**config.mk**
```make
export PLATFORM = ihp-sg13g2
export DESIGN_NAME = stopwatch_ctrl
export DESIGN_NICKNAME = d
export VERILOG_FILES = /design/src/rtl/stopwatch_pkg.sv /design/src/rtl/button_debounce.sv /design/src/rtl/stopwatch_ctrl.sv
export SDC_FILE = /design/constraint.sdc
export NUM_CORES = 1
export LEC_CHECK = 0
export BUFFER_PORTS_ARGS = -buffer_cell sg13g2_buf_2
export CORE_MARGIN = 20
export CORE_UTILIZATION = 55
export DETAILED_ROUTE_END_ITERATION = 10
export GPL_TIMING_DRIVEN = 0
export PLACE_DENSITY_LB_ADDON = 0.2
export RECOVER_POWER = 25
export SLEW_MARGIN = 20
export SYNTH_ARGS = -nofsm -noshare
export SYNTH_HDL_FRONTEND = slang
export SYNTH_SLANG_ARGS = --single-unit
```
**constraint.sdc**
```tcl
create_clock -name clk -period 2.6 [get_ports clk]
set_clock_uncertainty 0.05 [all_clocks]
set_input_delay 0.52 -clock clk [delete_from_list [all_inputs] [get_ports clk]]
set_output_delay 0.52 -clock clk [all_outputs]
set_load 0.05 [all_outputs]
```
**src/rtl/stopwatch_pkg.sv**
```systemverilog
// rtl/stopwatch_pkg.sv - shared state encodings and default timing constants
//
// Purpose: state enum for the stopwatch controller, default debounce and
// tick-divider constants, and a small state-decode helper.
// Ports: none (package).
// Configuration macro: STOPWATCH_LAP_EN (consumed by stopwatch_ctrl).

package stopwatch_pkg;

  typedef enum logic [1:0] {
    ST_IDLE  = 2'b00,
    ST_RUN   = 2'b01,
    ST_PAUSE = 2'b10,
    ST_LAP   = 2'b11
  } state_t;

  // 10 ms debounce and 100 Hz count tick at a 100 MHz clock.
  localparam int DEF_DB_CYCLES = 1000000;
  localparam int DEF_TICK_DIV  = 1000000;

  // The time counter advances in RUN and LAP alike; LAP only freezes the display.
  function automatic logic is_running(input state_t s);
    return (s == ST_RUN) || (s == ST_LAP);
  endfunction

endpackage

```
**src/rtl/button_debounce.sv**
```systemverilog
// rtl/button_debounce.sv - button synchronizer, debouncer and press detector
//
// Purpose: brings a raw asynchronous button into the clk domain, accepts a
// new level only after DB_CYCLES consecutive cycles of disagreement, and
// emits a registered one-cycle pulse on each accepted 0->1 transition.
// Ports:
//   clk   in  1  system clock
//   rst   in  1  synchronous active-high reset
//   raw   in  1  raw asynchronous button level, active-high
//   press out 1  one-cycle press event (registered)

module button_debounce #(
  parameter int DB_CYCLES = 8
) (
  input  logic clk,
  input  logic rst,
  input  logic raw,
  output logic press
);

  // Counter only needs to reach DB_CYCLES-1 before the level flips.
  localparam int CW = (DB_CYCLES > 1) ? $clog2(DB_CYCLES) : 1;

  logic          sync1;
  logic          sync2;
  logic          level;
  logic          level_d;
  logic [CW-1:0] cnt;

  always_ff @(posedge clk) begin
    if (rst) begin
      sync1   <= 1'b0;
      sync2   <= 1'b0;
      level   <= 1'b0;
      level_d <= 1'b0;
      cnt     <= '0;
      press   <= 1'b0;
    end else begin
      sync1   <= raw;
      sync2   <= sync1;
      level_d <= level;
      press   <= level & ~level_d;
      // Any cycle where the synchronized input agrees with the accepted
      // level restarts the stability window.
      if (sync2 == level) begin
        cnt <= '0;
      end else if (cnt == CW'(DB_CYCLES - 1)) begin
        level <= sync2;
        cnt   <= '0;
      end else begin
        cnt <= cnt + CW'(1);
      end
    end
  end

endmodule

```
**src/rtl/stopwatch_ctrl.sv**
```systemverilog
// rtl/stopwatch_ctrl.sv - two-button stopwatch control FSM with tick prescaler
//
// Purpose: start/stop and reset/lap control of a stopwatch time counter.
// Optional lap mode is compiled in with macro STOPWATCH_LAP_EN.
// Ports:
//   clk      in  1  system clock, single domain
//   rst      in  1  synchronous active-high reset
//   button0  in  1  raw start/stop button
//   button1  in  1  raw reset/lap button
//   tick     out 1  one-cycle count enable for the time counter
//   clr      out 1  one-cycle clear for the time counter
//   running  out 1  high in RUN or LAP
//   freeze   out 1  display hold, high only in LAP
//   state    out 2  current FSM state encoding

module stopwatch_ctrl
  import stopwatch_pkg::*;
#(
  parameter int DB_CYCLES = DEF_DB_CYCLES,
  parameter int TICK_DIV  = DEF_TICK_DIV
) (
  input  logic       clk,
  input  logic       rst,
  input  logic       button0,
  input  logic       button1,
  output logic       tick,
  output logic       clr,
  output logic       running,
  output logic       freeze,
  output logic [1:0] state
);

  localparam int PW   = (TICK_DIV > 1) ? $clog2(TICK_DIV) : 1;
  localparam bit DIV1 = (TICK_DIV == 1);

  logic          p0;
  logic          p1;
  state_t        cur;
  state_t        nxt;
  logic          do_clr;
  logic [PW-1:0] presc;
  logic          wrap;

  button_debounce #(.DB_CYCLES(DB_CYCLES)) u_db0 (
    .clk   (clk),
    .rst   (rst),
    .raw   (button0),
    .press (p0)
  );

  button_debounce #(.DB_CYCLES(DB_CYCLES)) u_db1 (
    .clk   (clk),
    .rst   (rst),
    .raw   (button1),
    .press (p1)
  );

  assign wrap = (presc == PW'(TICK_DIV - 1));

  // Simultaneous presses: b1 has priority in IDLE/PAUSE, b0 in RUN/LAP.
  always_comb begin
    nxt    = cur;
    do_clr = 1'b0;
    case (cur)
      ST_IDLE: begin
        if (p1)      do_clr = 1'b1;
        else if (p0) nxt = ST_RUN;
      end
      ST_RUN: begin
        if (p0) nxt = ST_PAUSE;
`ifdef STOPWATCH_LAP_EN
        else if (p1) nxt = ST_LAP;
`endif
      end
      ST_PAUSE: begin
        if (p1) begin
          nxt    = ST_IDLE;
          do_clr = 1'b1;
        end else if (p0) begin
          nxt = ST_RUN;
        end
      end
      ST_LAP: begin
        if (p0)      nxt = ST_PAUSE;
        else if (p1) nxt = ST_RUN;
      end
    endcase
  end

  always_ff @(posedge clk) begin
    if (rst) begin
      cur     <= ST_IDLE;
      clr     <= 1'b0;
      tick    <= 1'b0;
      running <= 1'b0;
      presc   <= '0;
    end else begin
      cur     <= nxt;
      clr     <= do_clr;
      running <= is_running(nxt);
      if (do_clr) begin
        presc <= '0;
      end else if (is_running(cur)) begin
        presc <= wrap ? '0 : presc + PW'(1);
      end
      // Gating on the next state keeps tick low in the first cycle of PAUSE
      // even when the prescaler wraps on the leaving edge.
      tick <= is_running(nxt) && (DIV1 || (is_running(cur) && wrap));
    end
  end

`ifdef STOPWATCH_LAP_EN
  logic freeze_q;

  always_ff @(posedge clk) begin
    if (rst) freeze_q <= 1'b0;
    else     freeze_q <= (nxt == ST_LAP);
  end

  assign freeze = freeze_q;
`else
  assign freeze = 1'b0;
`endif

  assign state = cur;

endmodule
```
==> results.md, run 1 <==
* Period minus WS final at 1.93 ns
* Setup Fix Bufs, Post-CTS at 0
* Number of port buffers at 8
* Die Y-Extent at 147 um
* Starting Density at 0.577
* Total of max-cap violations at 0
* H-tree depth at 4
* WL/cell at 17.5 um
* Row cnt at 27
* Unrepaired setup endpoints after global routing: false
* Worst rel slew slack at 0.788
* DIE WIDTH at 147 um
* CTS hold repair buffers at 0
* Clock power frac at 0.326
* Ys Warns at 1
* Status: finished, violations left
* Ports at 10
* Combinational share of power at 0.013
* Top post-synthesis cells by area: dfrbpq_1 (58%), xor2_1 (8.1%), nor2_1 (7.9%)
* Routability cong. at 0.471
* Hold crit path type: register to register
* DP Area at 6900 um2
* First-pass GRT wire length at 13200 um
* GRT Resource Usage Total at 0.0541
* DR WL Metal4 at 195 um
* P_int at 2.02 mW
* Cell Pwr Density at 319 nW/um2
* Share of the synthesized area in the top cell type at 0.580
* Diode count at 0
* Max frequency at 0.518 GHz
* Vias in the first global route at 2398
* Worst EP required at 2.76 ns
* Clock sink count at 74
* Cell at the root of the clock tree: buf_4
* Layout cell share with drive strength beyond 1 at 0.0697
* GR Overflow Total at 0
* Sequential fraction of the synthesis area at 0.580
* Pre-antenna DRT Iters at 4
* TritonCTS clock tree: built
* Static leakage at 253 nW
* Final nets at 445
* Sw Ratio at 0.135
* Total CTS buffers at 17
* Vias at 2323
* Sequential share of power at 0.661
* Crit path DAT at 2.09 ns
* Clock latency on the worst-skew pair at 0.33 ns
* Failing checks: max-fanout violations
* Final HPWL DP at 5740 um
* Vias/cell at 5.22
* Pin count of the biggest net entering global routing at 17
* Die ar. at 21500 um2
* #FFs+latches synth at 74
* Post-synthesis compound-gate area fraction at 0.00754
* CTS resizes at 0
* Final hold vios at 0
* Psw at 0.316 mW
* Antenna-violating nets left at 0
* Clk buf depth at 2
* Synth cell types at 33
* Startpoint Class: register
* Critical setup path kind: register to register
* Avg Cell Area, Syn at 18.7 um2
* Tightest Pin Transition at 0.531 ns
* CP Max Fanout at 8
* Final setup fails at 0
* XOR/XNOR Fraction of Synth Area at 0.137
* Main combinational cell family by area after synthesis: simple AND/OR/NAND/NOR gates
* Metal3 wire length at 3300 um
* Core ar. at 10800 um2
* Simple-Gate Fraction of Synth Area at 0.245
* N_taps at 0
* Residual DRC at 0
* Final Cycle Share at 0.742
* Slowest Stage Delay on Critical Path at 0.27 ns
* Synth area leader: dfrbpq_1
* CP max stage cell: nand4_1
* Wire length on Metal2 at 4300 um
* Max VDD drop at 3.29 mV
* Crit-path cells: nand4_1 > nor3_1 > nand4_1 > nand2b_1 > buf_4 > buf_1 > buf_8 > buf_1 > nor2_1
* Post-Syn Instances at 334
* Synthesized area at 6250 um2
* WL final at 7790 um
* Worst-path clk slew at 0.03 ns
* Max-fanout violation count at 1
* Crit end category: register
* Initial DRC Count at 79
* TNS Setup at 0 ns
* Mux cell area share after synthesis at 0.00290
* Layout area overhead at 17.1%
* Final instance area at 7320 um2
* Final Max Tran Viols at 0
* Initial antenna violation count at 0
[synth_stat cells]
cell      number
mux2_1         1
buf_2          2
a21oi_1        2
tielo          1
inv_1         12
buf_1          5
nand4_1       22
dfrbpq_1      74
nor2b_1        9
buf_4          1
buf_8          1
nor3_1         3
xor2_1        35
nor4_2         1
tiehi          1
or3_2          1
xnor2_1       24
nand3b_1       1
nor3_2         1
a22oi_1        1
and3_1         3
nand2b_2       1
nand3_1       19
and2_1         3
nor4_1         9
or4_1          1
nand2_1       18
o21ai_1        2
nand2b_1       7
nor2_1        68
or2_1          1
or3_1          1
and4_1         3
[cell type report]
class,instances,area [um2]
sequential,74,3630
fill,505,3510
clock inverter,6,32.7
clock buffer,17,392
timing repair buffer,15,122
multi-input combinational,237,2450
inverter,12,65.3
buffer,9,92.5
tie,75,544
[power groups by stage]
stage          clock [mW]  combinational, mW  sequential (mW)
2_1_floorplan           0             0.0229             1.56
3_3_place_gp            0             0.0278             1.56
3_5_place_dp            0             0.0294             1.56
4_1_cts             0.784             0.0295             1.54
5_1_grt             0.828             0.0362             1.54
6_report            0.762             0.0307             1.54
[cell usage in the layout (no fill, tap or decap), types with 8 or more instances in the layout]
cell type	n
nand2_1	18
nor4_1	9
xor2_1	35
nand2b_1	8
nor2b_1	9
dfrbpq_1	74
buf_2	9
inv_1	18
tiehi	74
nand4_1	22
xnor2_1	24
nor2_1	68
nand3_1	19
buf_8	17
buf_1	13
[per-stage QoR]
stage                      util  worst slack (ns)  hold slack [ns]  instances  total power [mW]
final                     0.676             0.671            0.175        445              2.34
after global routing      0.676             0.449            0.188        445              2.41
after CTS                 0.677             0.654            0.176        445              2.36
after detailed placement  0.638             0.673            0.171        422              1.59
after global placement    0.633             0.984            0.168        415              1.59
after floorplan               -              1.02            0.164        407              1.58
[logic make-up (layout without fill, tap and decap cells)]
| family | after synthesis | count (layout) |
|---|---|---|
| AOI/OAI and AO/OA | 5 | 5 |
| xor gates and xnor gates | 59 | 59 |
| buffers and inverters | 21 | 59 |
| DFF | 74 | 74 |
| muxes | 1 | 1 |
| other | 2 | 75 |
| and+or+nand+nor | 172 | 172 |
[final timing paths]
| path | from | end | slack [ns] | cells after the start |
|---|---|---|---|---|
| min reg2reg | u_db1.level_d$_SDFF_PP0_ | u_db1.press$_SDFF_PP0_ | 0.18 | 1 |
| max | u_db1.cnt[1]$_SDFF_PP0_ | u_db1.cnt[13]$_SDFF_PP0_ | 0.67 | 9 |
| min | u_db1.level_d$_SDFF_PP0_ | u_db1.press$_SDFF_PP0_ | 0.18 | 1 |
| max reg2reg | u_db1.cnt[1]$_SDFF_PP0_ | u_db1.cnt[13]$_SDFF_PP0_ | 0.67 | 9 |
[per-layer routing]
layer   up-vias  global-route usage  share of wire
Metal5        -                   0              0
Metal4        0             0.00258          0.025
Metal2      987               0.137           0.55
Metal1     1308                   -              -
Metal3       28              0.0835           0.42
[sequential cells by signal, indices dropped and copies added, names as in the netlist]
| register | count |
|---|---|
| clr | 1 |
| u_db1.level_d | 1 |
| u_db0.sync1 | 1 |
| u_db0.cnt | 20 |
| presc | 20 |
| state | 2 |
| u_db0.sync2 | 1 |
| u_db0.level_d | 1 |
| u_db0.press | 1 |
| u_db1.cnt | 20 |
| u_db1.level | 1 |
| tick | 1 |
| u_db1.press | 1 |
| u_db1.sync1 | 1 |
| u_db0.level | 1 |
| u_db1.sync2 | 1 |
[worst max-delay path, delay by kind of cell, from the launching register on]
family | cells | cell delay [ns]
and+or+nand+nor | 5 | 0.94
buffers and inverters | 4 | 0.59
DFF | 1 | 0.22
(Power assumes the default switching activity.)
==> run 2, diff against run 1 <==
--- a/config.mk
+++ b/config.mk
@@ -7,7 +7,7 @@
 export LEC_CHECK = 0
 export BUFFER_PORTS_ARGS = -buffer_cell sg13g2_buf_2
 export CORE_MARGIN = 20
-export CORE_UTILIZATION = 55
+export CORE_UTILIZATION = 54
 export DETAILED_ROUTE_END_ITERATION = 10
 export GPL_TIMING_DRIVEN = 0
 export PLACE_DENSITY_LB_ADDON = 0.2
==> constraint.sdc (replaced) <==
create_clock -name clk -period 1.7 [get_ports clk]
set_clock_uncertainty 0.05 [all_clocks]
set_input_delay 0.34 -clock clk [delete_from_list [all_inputs] [get_ports clk]]
set_output_delay 0.34 -clock clk [all_outputs]
set_load 0.05 [all_outputs]
==> run 2 against run 1 <==
Net effect:
- the flow still finishes with violations (max-fanout violations)
- die area up 1.3%
- combinational power up 52%
- sequential power up 53%
- critical path type unchanged
- highest routed layer unchanged
==> results.md, run 2 (synthesis gave the netlist of run 1 again) <==
* Core ar. at 10900 um2 (was 10800 um2)
* Ports at 10 (unchanged)
* Max VDD drop at 3.96 mV (was 3.29 mV)
* Final instance area at 7390 um2 (was 7320 um2)
* Die ar. at 21800 um2 (was 21500 um2)
* R2r setup slk at 0.14 ns (was 0.67 ns)
* Crit end category: register (unchanged)
* Clock sink count at 74 (unchanged)
* WL/cell at 17.6 um (was 17.5 um)
* Crit path DAT at 1.72 ns (was 2.09 ns)
* Initial antenna violation count at 0 (unchanged)
* Status: finished, violations left (unchanged)
* Vias in the first global route at 2388 (was 2398)
* Pin count of the biggest net entering global routing at 17 (unchanged)
* WL final at 7920 um (was 7790 um)
* Vias/cell at 5.14 (was 5.22)
* Final Max Tran Viols at 0 (unchanged)
* CP max stage cell: nor4_1 (was nand4_1)
* Total of max-cap violations at 0 (unchanged)
* Layout cell share with drive strength beyond 1 at 0.0800 (was 0.0697)
* Largest registers: presc (20), u_db0.cnt (20), u_db1.cnt (20) (unchanged)
* Slowest Stage Delay on Critical Path at 0.49 ns (was 0.27 ns)
* Final setup fails at 0 (unchanged)
* Wire length on Metal2 at 4580 um (was 4300 um)
* Vias at 2313 (was 2323)
* DR WL Metal4 at 66 um (was 195 um)
* Static leakage at 254 nW (was 253 nW)
* Starting Density at 0.572 (was 0.577)
* Cell at the root of the clock tree: buf_4 (unchanged)
* Max-fanout violation count at 1 (unchanged)
* CP startpoint: u_db0.cnt[0]$_SDFF_PP0_ (was u_db1.cnt[1]$_SDFF_PP0_)
* Final Cycle Share at 0.917 (was 0.742)
* Total CTS buffers at 17 (unchanged)
* Critical path destination: u_db0.cnt[18]$_SDFF_PP0_ (was u_db1.cnt[13]$_SDFF_PP0_)
* N_taps at 0 (unchanged)
* Final nets at 450 (was 445)
* Failing checks: max-fanout violations (unchanged)
* Worst-path clk slew at 0.03 ns (about the same)
* Routability cong. at 0.479 (was 0.471)
* Pre-antenna DRT Iters at 4 (unchanged)
* Final hold vios at 0 (unchanged)
* Cell Pwr Density at 485 nW/um2 (was 319 nW/um2)
* RR Endpoint: u_db0.cnt[18]$_SDFF_PP0_ (was u_db1.cnt[13]$_SDFF_PP0_)
* Number of port buffers at 8 (unchanged)
* Hold crit path type: input pin to register (was register to register)
* DP Area at 6900 um2 (unchanged)
* Antenna-violating nets left at 0 (unchanged)
* Place WS at -0.233 ns (was 0.673 ns)
* GR Overflow Total at 0 (unchanged)
* Clk buf depth at 2 (unchanged)
* GRT Resource Usage Total at 0.0538 (was 0.0541)
* Residual DRC at 0 (unchanged)
* TritonCTS clock tree: built (unchanged)
* Metal3 wire length at 3270 um (was 3300 um)
* Reg2reg start: u_db0.cnt[0]$_SDFF_PP0_ (was u_db1.cnt[1]$_SDFF_PP0_)
* Tightest Pin Transition at 0.502 ns (was 0.531 ns)
* Period minus WS final at 1.56 ns (was 1.93 ns)
* Commonest non-fill, non-tap cells in the layout: dfrbpq_1 (74), tiehi (74), nor2_1 (68), xor2_1 (35), xnor2_1 (24) (unchanged)
* Unrepaired setup endpoints after global routing: false (unchanged)
* TNS Setup at 0 ns (unchanged)
* CP bufs+invs at 0 (was 4)
* Initial DRC Count at 97 (was 79)
* Number of fillers in the final layout at 525 (was 505)
* R2r worst-path depth at 5 (was 9)
* Worst rel slew slack at 0.800 (was 0.788)
* Total Power Consumption at 3.58 mW (was 2.34 mW)
* Critical setup path kind: register to register (unchanged)
* CP Max Fanout at 6 (was 8)
* Final hold slack at 0.108 ns (was 0.175 ns)
* DIE WIDTH at 148 um (was 147 um)
* Diode count at 0 (unchanged)
* H-tree depth at 4 (unchanged)
* Setup ws final at 0.141 ns (was 0.671 ns)
* Final HPWL DP at 5690 um (was 5740 um)
* Layout area overhead at 18.2% (was 17.1%)
* Row cnt at 27 (unchanged)
* Max frequency at 0.642 GHz (was 0.518 GHz)
* First-pass GRT wire length at 13500 um (was 13200 um)
* Crit. path cell count at 5 (was 9)
* Delay-heaviest family, CP: simple AND/OR/NAND/NOR gates (unchanged)
* CP dominant cell by count: nand4_1
* Clock latency on the worst-skew pair at 0.33 ns (about the same)
* Crit-path cells: nand4_1 > nor4_1 > nand4_1 > xor2_1 > nor2_1 (was nand4_1 > nor3_1 > nand4_1 > nand2b_1 > buf_4 > buf_1 > buf_8 > buf_1 > nor2_1)
* Startpoint Class: register (unchanged)
* Die Y-Extent at 148 um (was 147 um)
* CTS hold repair buffers at 0 (unchanged)
* Worst EP required at 1.86 ns (was 2.76 ns)
run 2: cell types whose count changed in the layout (fill, tap and decap cells not counted):
cell    delta
buf_1      +2
buf_2      +2
buf_4      +1
nor3_1     -1
nor3_2     +1
nor4_1     -1
nor4_2     +1
run 2: per-stage QoR:
stage,utilization,instances
floorplan,-,407
global placement,0.627,415
detailed placement,0.632,422
CTS,0.673,447
global route,0.676,450
finish,0.676,450
run 2: layer usage:
| layer | vias to the layer above | share of wire | track usage |
|---|---|---|---|
| Metal5 | - | 0 | 0 |
| Metal4 | 0 | 0.0083 | 0 |
| Metal1 | 1329 | - | - |
| Metal2 | 965 | 0.58 | 0.138 |
| Metal3 | 19 | 0.41 | 0.0837 |
run 2: worst min path at each step:
| stage | cells after the start | startpoint | to | slack (ns) |
|---|---|---|---|---|
| floorplan | 1 | u_db0.level_d$_SDFF_PP0_ | u_db0.press$_SDFF_PP0_ | 0.16 |
| global placement | 1 | u_db0.level_d$_SDFF_PP0_ | u_db0.press$_SDFF_PP0_ | 0.17 |
| detailed placement | 1 | u_db0.level_d$_SDFF_PP0_ | u_db0.press$_SDFF_PP0_ | 0.18 |
| CTS | 2 | button1 | u_db1.sync1$_SDFF_PP0_ | 0.1 |
| global route | 2 | button1 | u_db1.sync1$_SDFF_PP0_ | 0.09 |
| finish | 2 | button1 | u_db1.sync1$_SDFF_PP0_ | 0.11 |
run 2: cell type report:
type	count	area [um2]	area share
Multi-Input combinational cell	237	2470	0.334
Timing Repair Buffer	20	169	0.0228
Clock buffer	17	392	0.0531
Tie cell	75	544	0.0737
Clock inverter	6	32.7	0.00442
Buffer	9	92.5	0.0125
Inverter	12	65.3	0.00884
Sequential cell	74	3630	0.491
run 2: power breakdown:
group | internal (mW) | switching, mW
clock network | 0.719 | 0.453
logic | 0.0113 | 0.0353
registers | 2.36 | 0.00225
total | 3.09 | 0.491
run 2: repair_timing:
action / CTS / global route
resized for setup: 1 / 3
endpoints found under the setup margin: 10 / 23
pin swaps: 1 / 1
setup buffers: 2 / 3
==> run 3, diff against run 2 <==
--- a/config.mk
+++ b/config.mk
@@ -7,9 +7,8 @@
 export LEC_CHECK = 0
 export BUFFER_PORTS_ARGS = -buffer_cell sg13g2_buf_2
 export CORE_MARGIN = 20
-export CORE_UTILIZATION = 54
+export CORE_UTILIZATION = 55
 export DETAILED_ROUTE_END_ITERATION = 10
-export GPL_TIMING_DRIVEN = 0
 export PLACE_DENSITY_LB_ADDON = 0.2
 export RECOVER_POWER = 25
 export SLEW_MARGIN = 20
==> constraint.sdc (replaced) <==
create_clock -name clk -period 1.95 [get_ports clk]
set_clock_uncertainty 0.05 [all_clocks]
set_input_delay 0.39 -clock clk [delete_from_list [all_inputs] [get_ports clk]]
set_output_delay 0.39 -clock clk [all_outputs]
set_load 0.05 [all_outputs]
==> run 3 against run 2 <==
Net effect:
- non-clock buffer count decreased by 11
- largest cell class unchanged
- combinational power decreased by 21%
- sequential power decreased by 13%
- wire length decreased by 2.2%
- count of clock-buffer cells in the layout unchanged
- the flow still finishes with violations (max-fanout violations)
==> results.md, run 3 (synthesis gave the netlist of run 1 again) <==
* Tightest Pin Transition at 0.373 ns (was 0.502 ns)
* Routability cong. at 0.470 (was 0.479)
* Vias in the first global route at 2396 (was 2388)
* Critical setup path kind: register to register (unchanged)
* Final hold vios at 0 (unchanged)
* Core ar. at 10800 um2 (was 10900 um2)
* Hold crit path type: input pin to register (unchanged)
* Final Cycle Share at 0.815 (was 0.917)
* GR Overflow Total at 0 (unchanged)
* Unrepaired setup endpoints after global routing: false (unchanged)
* Final Max Tran Viols at 0 (unchanged)
* WL/cell at 17.6 um (about the same)
* Worst-path clk slew at 0.03 ns (about the same)
* Max VDD drop at 3.14 mV (was 3.96 mV)
* CTS resizes at 0 (was 1)
* Hold wc startpoint: button1 (unchanged)
* Period minus WS final at 1.59 ns (was 1.56 ns)
* GRT Resource Usage Total at 0.0553 (was 0.0538)
* H-tree depth at 4 (unchanged)
* R2r worst-path depth at 6 (was 5)
* Pre-antenna DRT Iters at 4 (unchanged)
* Final hold slack at 0.156 ns (was 0.108 ns)
* Layout cell share with drive strength beyond 1 at 0.0615 (was 0.0800)
* Crit path DAT at 1.75 ns (was 1.72 ns)
* Clock sink count at 74 (unchanged)
* Total Power Consumption at 3.11 mW (was 3.58 mW)
* R2r setup slk at 0.36 ns (was 0.14 ns)
* Layout area overhead at 16.0% (was 18.2%)
* Worst EP required at 2.11 ns (was 1.86 ns)
* N_taps at 0 (unchanged)
* Startpoint Class: register (unchanged)
* Initial DRC Count at 123 (was 97)
* Cell at the root of the clock tree: buf_4 (unchanged)
* DIE WIDTH at 147 um (was 148 um)
* Largest registers: presc (20), u_db0.cnt (20), u_db1.cnt (20) (unchanged)
* Diode count at 0 (unchanged)
* Status: finished, violations left (unchanged)
* Ports at 10 (unchanged)
* Residual DRC at 0 (unchanged)
* Clock latency on the worst-skew pair at 0.33 ns (about the same)
* Row cnt at 27 (unchanged)
* Hold EP: u_db1.sync1$_SDFF_PP0_ (unchanged)
* Initial antenna violation count at 0 (unchanged)
* Cell Pwr Density at 429 nW/um2 (was 485 nW/um2)
* CP Max Fanout at 8 (was 6)
* WL final at 7740 um (was 7920 um)
* Pin count of the biggest net entering global routing at 17 (unchanged)
* Total of max-cap violations at 0 (unchanged)
* Hold Path Depth at 2 (unchanged)
* CTS hold repair buffers at 0 (unchanged)
* TritonCTS clock tree: built (unchanged)
* Reg2reg start: u_db0.cnt[0]$_SDFF_PP0_ (unchanged)
* Crit end category: register (unchanged)
* Setup Fix Bufs, Post-CTS at 0 (was 2)
* Clk buf depth at 2 (unchanged)
* Static leakage at 251 nW (was 254 nW)
* Die ar. at 21500 um2 (was 21800 um2)
* Starting Density at 0.577 (was 0.572)
* Number of port buffers at 8 (unchanged)
* RR Endpoint: u_db0.cnt[8]$_SDFF_PP0_ (was u_db0.cnt[18]$_SDFF_PP0_)
* Max frequency at 0.629 GHz (was 0.642 GHz)
* Final nets at 439 (was 450)
* Die Y-Extent at 147 um (was 148 um)
* Failing checks: max-fanout violations (unchanged)
* Vias/cell at 5.21 (was 5.14)
* Final setup fails at 0 (unchanged)
* Vias at 2287 (was 2313)
* Antenna-violating nets left at 0 (unchanged)
* Total CTS buffers at 17 (unchanged)
* Final HPWL DP at 5730 um (was 5690 um)
* First-pass GRT wire length at 13600 um (was 13500 um)
* Worst rel slew slack at 0.851 (was 0.800)
* Max-fanout violation count at 1 (unchanged)
* TNS Setup at 0 ns (unchanged)
* Commonest non-fill, non-tap cells in the layout: dfrbpq_1 (74), tiehi (74), nor2_1 (68), xor2_1 (35), xnor2_1 (24) (unchanged)
-- run 3: where the power goes --
group	total, mW	internal (mW)	switching [mW]
combinational	0.0369	0.00708	0.0298
sequential	2.06	2.06	0.00182
clock	1.02	0.627	0.389
total	3.11	2.69	0.421
-- run 3: worst max-delay path by stage --
stage                            start                  endpoint  cells past startpoint
2_1_floorplan      state[0]$_SDFF_PP0_    presc[18]$_SDFFE_PP0P_                      5
3_3_place_gp   u_db1.cnt[0]$_SDFF_PP0_   u_db1.cnt[8]$_SDFF_PP0_                      6
3_5_place_dp   u_db0.cnt[0]$_SDFF_PP0_   u_db0.cnt[8]$_SDFF_PP0_                      6
4_1_cts        u_db0.cnt[0]$_SDFF_PP0_   u_db0.cnt[8]$_SDFF_PP0_                      6
5_1_grt        u_db1.cnt[1]$_SDFF_PP0_  u_db1.cnt[13]$_SDFF_PP0_                      6
6_report       u_db0.cnt[0]$_SDFF_PP0_   u_db0.cnt[8]$_SDFF_PP0_                      6
-- run 3: cell type report --
class	count	area [um2]
tie	75	544
timing repair buffer	18	143
multi-input combinational	237	2450
clock buffer	17	392
fill	537	3580
sequential	74	3630
clock inverter	6	32.7
inverter	12	65.3
-- run 3: routing by layer --
metal   global-route usage  up-vias  wire [um]
Metal5                   0        -          0
Metal4                   0        0         87
Metal3              0.0826       15       3240
Metal2               0.146      973       4410
Metal1                   -     1299          -
-- run 3: worst max-delay path, stage by stage, from the launching register on --
cell and delay (ns):
dfrbpq_1 0.24, and4_1 0.25, nand3_1 0.17, nor4_1 0.26, or2_1 0.22, buf_1 0.20
nor2_1 0.07
-- run 3: stage by stage --
stage / cell area (um2) / setup WS (ns) / std cells / utilization
2_1_floorplan: 6780 / 0.369 / 407 / -
3_3_place_gp: 6830 / 0.412 / 416 / 0.631
3_5_place_dp: 6830 / 0.379 / 416 / 0.631
4_1_cts: 7260 / 0.358 / 439 / 0.670
5_1_grt: 7250 / 0.191 / 439 / 0.670
6_report: 7250 / 0.360 / 439 / 0.670
